$ cat src/rtl/mmio_uart_bridge_pkg.sv
// Shared definitions for the MMIO UART/LED bridge: register word indices,
// STATUS/CTRL bit positions and the TX drain state encoding.
package mmio_uart_bridge_pkg;

    // Word index within the UART block, taken from bus_addr[3:2]
    localparam logic [1:0] REG_DATA   = 2'd0;
    localparam logic [1:0] REG_STATUS = 2'd1;
    localparam logic [1:0] REG_CTRL   = 2'd2;
    localparam logic [1:0] REG_LEVEL  = 2'd3;

    localparam int ST_RX_NONEMPTY = 0;
    localparam int ST_TX_BUSY     = 1;
    localparam int ST_TX_FULL     = 2;
    localparam int ST_RX_FULL     = 3;
    localparam int ST_RX_OVERRUN  = 4;
    localparam int ST_TX_DROP     = 5;

    localparam int CTRL_RX_IRQ_EN   = 0;
    localparam int CTRL_TX_IRQ_EN   = 1;
    localparam int CTRL_CLR_OVERRUN = 4;
    localparam int CTRL_CLR_DROP    = 5;

    typedef enum logic [1:0] {
        TX_IDLE   = 2'd0,
        TX_LAUNCH = 2'd1,
        TX_HOLD   = 2'd2
    } tx_state_t;

endpackage

$ cat src/rtl/mmio_uart_bridge_sync_fifo.sv
// Single-clock FIFO with head-of-queue visible combinationally; full/empty
// reflect the registered count, so same-cycle push/pop never see each other.
module sync_fifo #(
    parameter int WIDTH = 8,
    parameter int DEPTH = 16
) (
    input  logic                     clk,
    input  logic                     rst,
    input  logic                     push,
    input  logic [WIDTH-1:0]         wdata,
    input  logic                     pop,
    output logic [WIDTH-1:0]         head,
    output logic                     full,
    output logic                     empty,
    output logic [$clog2(DEPTH):0]   count
);
    localparam int AW = $clog2(DEPTH);
    localparam int CW = AW + 1;

    logic [WIDTH-1:0] mem [DEPTH];
    logic [AW-1:0]    wr_ptr_reg;
    logic [AW-1:0]    rd_ptr_reg;
    logic [CW-1:0]    count_reg;
    logic             push_ok;
    logic             pop_ok;

    assign full    = (count_reg == CW'(DEPTH));
    assign empty   = (count_reg == '0);
    assign push_ok = push & ~full;
    assign pop_ok  = pop & ~empty;
    assign head    = mem[rd_ptr_reg];
    assign count   = count_reg;

    // Storage carries no reset so it maps onto plain RAM
    always_ff @(posedge clk) begin
        if (push_ok) begin
            mem[wr_ptr_reg] <= wdata;
        end
    end

    always_ff @(posedge clk or posedge rst) begin
        if (rst) begin
            wr_ptr_reg <= '0;
            rd_ptr_reg <= '0;
            count_reg  <= '0;
        end else begin
            if (push_ok) wr_ptr_reg <= wr_ptr_reg + AW'(1);
            if (pop_ok)  rd_ptr_reg <= rd_ptr_reg + AW'(1);
            case ({push_ok, pop_ok})
                2'b10:   count_reg <= count_reg + CW'(1);
                2'b01:   count_reg <= count_reg - CW'(1);
                default: count_reg <= count_reg;
            endcase
        end
    end

endmodule

$ cat src/rtl/mmio_uart_bridge.sv
// MEM-stage MMIO bridge: buffered UART TX/RX with status, control, level
// readback and interrupts, plus an LED register.
module mmio_uart_bridge
    import mmio_uart_bridge_pkg::*;
#(
    parameter int          TX_DEPTH  = 16,
    parameter int          RX_DEPTH  = 16,
    parameter int          LED_WIDTH = 16,
    parameter logic [31:0] UART_BASE = 32'h1000_0000,
    parameter logic [31:0] LED_BASE  = 32'h2000_0000
) (
    input  logic                 clk,
    input  logic                 rst,
    input  logic [31:0]          bus_addr,
    input  logic [31:0]          bus_wdata,
    input  logic                 bus_we,
    input  logic                 bus_re,
    output logic [31:0]          bus_rdata,
    output logic                 bus_hit,
    output logic [7:0]           uart_tx_data_out,
    output logic                 uart_tx_we_out,
    input  logic                 uart_tx_busy_in,
    input  logic [7:0]           uart_rx_data_in,
    input  logic                 uart_rx_valid_in,
    output logic                 uart_rx_re_out,
    output logic [LED_WIDTH-1:0] led_out,
    output logic                 irq_out
);
    localparam int TCW = $clog2(TX_DEPTH) + 1;
    localparam int RCW = $clog2(RX_DEPTH) + 1;

    logic       uart_sel;
    logic       led_sel;
    logic [1:0] reg_idx;

    assign uart_sel = (bus_addr[31:4] == UART_BASE[31:4]);
    assign led_sel  = (bus_addr[31:2] == LED_BASE[31:2]);
    assign reg_idx  = bus_addr[3:2];
    assign bus_hit  = uart_sel | led_sel;

    logic unused_bits;
    assign unused_bits = &{1'b0, bus_addr[1:0], bus_wdata};

    logic           tx_push, tx_pop, tx_full, tx_empty;
    logic [7:0]     tx_head;
    logic [TCW-1:0] tx_count;
    logic           rx_pop, rx_full, rx_empty;
    logic [7:0]     rx_head;
    logic [RCW-1:0] rx_count;

    logic           rx_ack_reg;
    logic [7:0]     rx_byte_reg;
    logic           rx_irq_en_reg, tx_irq_en_reg;
    logic           rx_overrun_reg, tx_drop_reg;
    logic [LED_WIDTH-1:0] led_reg;
    logic           ctrl_wr;

    assign tx_push = bus_we & uart_sel & (reg_idx == REG_DATA);
    assign rx_pop  = bus_re & uart_sel & (reg_idx == REG_DATA);
    assign ctrl_wr = bus_we & uart_sel & (reg_idx == REG_CTRL);

    sync_fifo #(.WIDTH(8), .DEPTH(TX_DEPTH)) tx_fifo (
        .clk   (clk),
        .rst   (rst),
        .push  (tx_push),
        .wdata (bus_wdata[7:0]),
        .pop   (tx_pop),
        .head  (tx_head),
        .full  (tx_full),
        .empty (tx_empty),
        .count (tx_count)
    );

    sync_fifo #(.WIDTH(8), .DEPTH(RX_DEPTH)) rx_fifo (
        .clk   (clk),
        .rst   (rst),
        .push  (rx_ack_reg),
        .wdata (rx_byte_reg),
        .pop   (rx_pop),
        .head  (rx_head),
        .full  (rx_full),
        .empty (rx_empty),
        .count (rx_count)
    );

    // TX drain FSM
    tx_state_t  state_reg, state_next;
    logic       hold_done_reg, hold_done_next;
    logic [7:0] tx_data_reg, tx_data_next;

    always_ff @(posedge clk or posedge rst) begin
        if (rst) begin
            state_reg     <= TX_IDLE;
            hold_done_reg <= 1'b0;
            tx_data_reg   <= 8'h00;
        end else begin
            state_reg     <= state_next;
            hold_done_reg <= hold_done_next;
            tx_data_reg   <= tx_data_next;
        end
    end

    always_comb begin
        state_next     = state_reg;
        hold_done_next = hold_done_reg;
        tx_data_next   = tx_data_reg;
        case (state_reg)
            TX_IDLE: begin
                // Head is captured here so it is stable for the whole launch cycle
                if (!tx_empty && !uart_tx_busy_in) begin
                    state_next   = TX_LAUNCH;
                    tx_data_next = tx_head;
                end
            end
            TX_LAUNCH: begin
                state_next     = TX_HOLD;
                hold_done_next = 1'b0;
            end
            TX_HOLD: begin
                hold_done_next = 1'b1;
                if (hold_done_reg && !uart_tx_busy_in) state_next = TX_IDLE;
            end
            default: state_next = TX_IDLE;
        endcase
    end

    // Decoded from the state register so async reset kills the pulse at once
    assign tx_pop           = (state_reg == TX_LAUNCH);
    assign uart_tx_we_out   = tx_pop;
    assign uart_tx_data_out = tx_data_reg;

    // RX capture, control, sticky flags and LED register
    always_ff @(posedge clk or posedge rst) begin
        if (rst) begin
            rx_ack_reg     <= 1'b0;
            rx_byte_reg    <= 8'h00;
            rx_irq_en_reg  <= 1'b0;
            tx_irq_en_reg  <= 1'b0;
            rx_overrun_reg <= 1'b0;
            tx_drop_reg    <= 1'b0;
            led_reg        <= '0;
        end else begin
            rx_ack_reg <= uart_rx_valid_in & ~rx_ack_reg;
            if (uart_rx_valid_in && !rx_ack_reg) rx_byte_reg <= uart_rx_data_in;

            if (ctrl_wr) begin
                rx_irq_en_reg <= bus_wdata[CTRL_RX_IRQ_EN];
                tx_irq_en_reg <= bus_wdata[CTRL_TX_IRQ_EN];
            end

            // A new error event wins over a same-cycle clear
            if (rx_ack_reg && rx_full)                   rx_overrun_reg <= 1'b1;
            else if (ctrl_wr && bus_wdata[CTRL_CLR_OVERRUN]) rx_overrun_reg <= 1'b0;

            if (tx_push && tx_full)                      tx_drop_reg <= 1'b1;
            else if (ctrl_wr && bus_wdata[CTRL_CLR_DROP]) tx_drop_reg <= 1'b0;

            if (bus_we && led_sel) led_reg <= bus_wdata[LED_WIDTH-1:0];
        end
    end

    assign uart_rx_re_out = rx_ack_reg;
    assign led_out        = led_reg;
    assign irq_out        = (rx_irq_en_reg & ~rx_empty)
                          | (tx_irq_en_reg & tx_empty & (state_reg == TX_IDLE));

    logic [5:0] status;
    always_comb begin
        status                 = '0;
        status[ST_RX_NONEMPTY] = ~rx_empty;
        status[ST_TX_BUSY]     = ~tx_empty | (state_reg != TX_IDLE) | uart_tx_busy_in;
        status[ST_TX_FULL]     = tx_full;
        status[ST_RX_FULL]     = rx_full;
        status[ST_RX_OVERRUN]  = rx_overrun_reg;
        status[ST_TX_DROP]     = tx_drop_reg;
    end

    always_comb begin
        bus_rdata = 32'h0;
        if (uart_sel) begin
            case (reg_idx)
                REG_DATA:   bus_rdata = rx_empty ? 32'h0 : {24'h0, rx_head};
                REG_STATUS: bus_rdata = {26'h0, status};
                REG_CTRL:   bus_rdata = {30'h0, tx_irq_en_reg, rx_irq_en_reg};
                REG_LEVEL:  bus_rdata = {8'h0, 8'(tx_count), 8'h0, 8'(rx_count)};
                default:    bus_rdata = 32'h0;
            endcase
        end else if (led_sel) begin
            bus_rdata = 32'(led_reg);
        end
    end

endmodule

$ cat config.mk
export PLATFORM = ihp-sg13g2
export DESIGN_NAME = mmio_uart_bridge
export DESIGN_NICKNAME = d
export VERILOG_FILES = /design/src/rtl/mmio_uart_bridge_pkg.sv /design/src/rtl/mmio_uart_bridge_sync_fifo.sv /design/src/rtl/mmio_uart_bridge.sv
export SDC_FILE = /design/constraint.sdc
export NUM_CORES = 1
export LEC_CHECK = 0
export ABC_CLOCK_PERIOD_IN_PS = 3400
export BUFFER_PORTS_ARGS = -buffer_cell sg13g2_buf_2
export CAP_MARGIN = 30
export CELL_PAD_IN_SITES_DETAIL_PLACEMENT = 0
export CELL_PAD_IN_SITES_GLOBAL_PLACEMENT = 1
export CORE_AREA = 18 18 245 248
export DETAILED_ROUTE_END_ITERATION = 6
export DIE_AREA = 0 0 263 266
export GPL_ROUTABILITY_DRIVEN = 0
export GPL_TIMING_DRIVEN = 0
export HOLD_SLACK_MARGIN = 0.12
export PLACE_DENSITY = 0.95
export SYNTH_ARGS = -nofsm -noshare
export SYNTH_HDL_FRONTEND = slang
export SYNTH_SLANG_ARGS = --single-unit
$ cat constraint.sdc
create_clock -name clk -period 3.4 [get_ports clk]
set_input_delay 0 -clock clk [delete_from_list [all_inputs] [get_ports clk]]
set_output_delay 0 -clock clk [all_outputs]
set_load 0.05 [all_outputs]
==> impl_metrics.toml <==
[timing]
drv_slew = 0
setup_tns_ns = 0
drv_fanout = 0
max_slew.worst_pin.slew_ns = 0.505
period_minus_slack_ns = 2.69
setup_viol = 0
relSlewSlack_pct = 79.8
fin_crit_sh_pct = 79.2
rsz0062_at_grt = "no"
hold_viol_final = 0
clock_skew_ns = 0.00796
fmax_mhz = 372
setup_ws_ns = 0.709

[yosys]
yosys_warnings = 1
synthesis.instances = 1112
yosys.area.top_type_share_pct = 56.6
synth_ff_type = "dfrbpq_1"
avgSynthCellArea_um2 = 25.1
synth_area_leaders = "dfrbpq_1 57%, mux2_1 20%, mux4_1 9.4%, buf_1 2.2%, xnor2_1 1.1%"
synth_cell_type_count = 32
yosys.area.top_type = "dfrbpq_1"
synth-seq-cells = 322
synth_area_mm2 = 0.0279
yosysSeqAreaShare_pct = 56.6

[place]
dpl.hpwl_um = 41400
port_buffers = 98
pre_cts_slack_ns = 1.04

[flow_run]
cap_violations = 0

[routing]
dr.pass1.iters = 5
drt_iter0_markers = 536
vias_per_cell = 6.19
vias = 10100
routed_wl_um = 55700
avgRoutedWirePerCell_um = 34.2
drc = 0
postRouteAntennaNets = 0

[die]
tap-cell-count = 0
rows = 60
die_x_um = 263
die-area_mm2 = 0.0700
start_util_pct = 54.3
ios = 138
die_h_um = 266
core-area_mm2 = 0.0514

[worst_setup_path]
critPathLaunchType = "flip-flop"
end_kind = "output pin"
crit_top_cell = "buf_1"
crit_required_ns = 3.40
path_cells = "buf_2 > buf_1 > buf_1 > buf_1 > buf_1 > mux4_1 > mux4_1 > a22oi_1 > inv_1 > buf_2"
critPathArrivalTime_ns = 2.69
critical-path-max-stage-delay_ns = 0.34
cpMaxStageDelayCell = "buf_1"
critPathKind = "reg2out"
critical_path.top_delay_family = "buffers and inverters"
crit_buf_inv = 7
cp_max_fo = 8

[power]
leakagePower_nw = 1350
ir_drop_v = 0.00555
cellPowerDensity_mw_per_mm2 = 357

[cells_and_area]
diodes = 0
num-fill-cells = 2194
final_common_cell = "dfrbpq_1"
area_growth_syn_to_layout_pct = 22.4
fin_nets = 1701
layout_common_cells = "322 x dfrbpq_1, 308 x mux2_1, 256 x tiehi"
drive_gt1_share_pct = 12.9

[grt]
grt_max_degree = 9
grt_pass1_wl_um = 82700
globalRouteTotalUtil_pct = 10.4
grt_pass1_vias = 10800
gr-total-overflow = 0
antenna_found_initial = 1

[run_status]
outcome = "complete, no violations"

[cts]
clock_sinks = 322
cts_hold_buf = 33
htreeDepth = 3
postCtsSetupRepairBufs = 0
clk_pin_slew_ns = 0.03
clock-root-buffer = "buf_8"
cts_max_path_buffers = 3
clock_latency_ns = 0.32
cts_buffers = 50
cts.repair.resized = 0
cts_tree = "done"

[hold_path]
hold_class = "in2reg"
==> cell usage after synthesis (all sizes together) (4+ instances only) <==
master  number
mux4        69
nor3        20
and3        10
dfrbpq     322
and2        16
a21oi        7
xnor2       22
nor4        13
nor2        32
nand4       16
nand2b      14
nand2       27
or4          4
a22oi        6
buf        130
nor2b        9
or2          5
and4         5
o21ai       17
nand3       31
inv         18
a21o         5
mux2       308
==> power breakdown <==
| group | total [mW] | internal (mW) | switching (mW) |
|---|---|---|---|
| registers | 6.61 | 6.30 | 0.305 |
| clock network | 3.40 | 2.27 | 1.13 |
| logic | 2.18 | 1.25 | 0.935 |
| total | 12.2 | 9.83 | 2.37 |
==> through the flow <==
step                      power [mW]  utilization [%]  hold WS (ns)  area [µm²]  cells
after floorplan                 8.21                -         0.129       29800   1377
after global placement          8.63             59.7         0.192       30700   1475
after detailed placement        8.76             60.6         0.190       31200   1538
after CTS                       12.2             66.4         0.125       34100   1629
after global routing            12.5             66.4         0.130       34100   1629
final                           12.2             66.4         0.160       34100   1629
==> final timing paths <==
path                       depth (start not counted)                   to             startpoint  slack (ns)
min reg2reg                                        1       rx_overrun_reg         rx_overrun_reg        0.31
max                                               10         bus_rdata[7]  rx_fifo.rd_ptr_reg[1]        0.71
min                                                4          tx_drop_reg            bus_addr[3]        0.16
max in group asynchronous                          6     rx_fifo.count[4]                    rst        2.39
min in group asynchronous                          3           led_out[9]                    rst        0.17
max reg2reg                                        9  uart_tx_data_out[2]  tx_fifo.rd_ptr_reg[0]        1.49
==> tightest hold or removal path, cell delays in order <==
cell and delay, ns:
buf_4 0.06, buf_1 0.14, buf_1 0.13, o21ai_1 0.09
==> kinds of logic (layout without fill, tap and decap cells) <==
group                  count (synthesis)  count (layout)  share of synthesized area, %
multiplexers                         377             377                          29.5
flip-flops                           322             322                          56.6
AND/OR/NAND/NOR                      203             203                          7.05
buffers and inverters                148             400                          4.31
AO/OA/AOI/OAI                         35              35                          1.24
XOR/XNOR                              25              25                          1.30
other                                  2             267                        0.0521
==> area by class of cell <==
type	count	area, µm²	area share, %
buffer	130	1100	3.24
clock buffer	58	2430	7.13
inverter	18	98.0	0.287
multi-input combinational	640	10900	31.9
sequential	322	15800	46.2
tie	267	1940	5.68
timing repair buffer	194	1890	5.52
==> routing by layer <==
metal,wire (µm),vias to the layer above,global-route usage (%)
Metal3,23600,227,15.7
Metal4,1710,2,0.482
Metal2,30400,4766,26.8
Metal1,-,5090,-
Metal5,8,-,0
(Power assumes the default switching activity.)
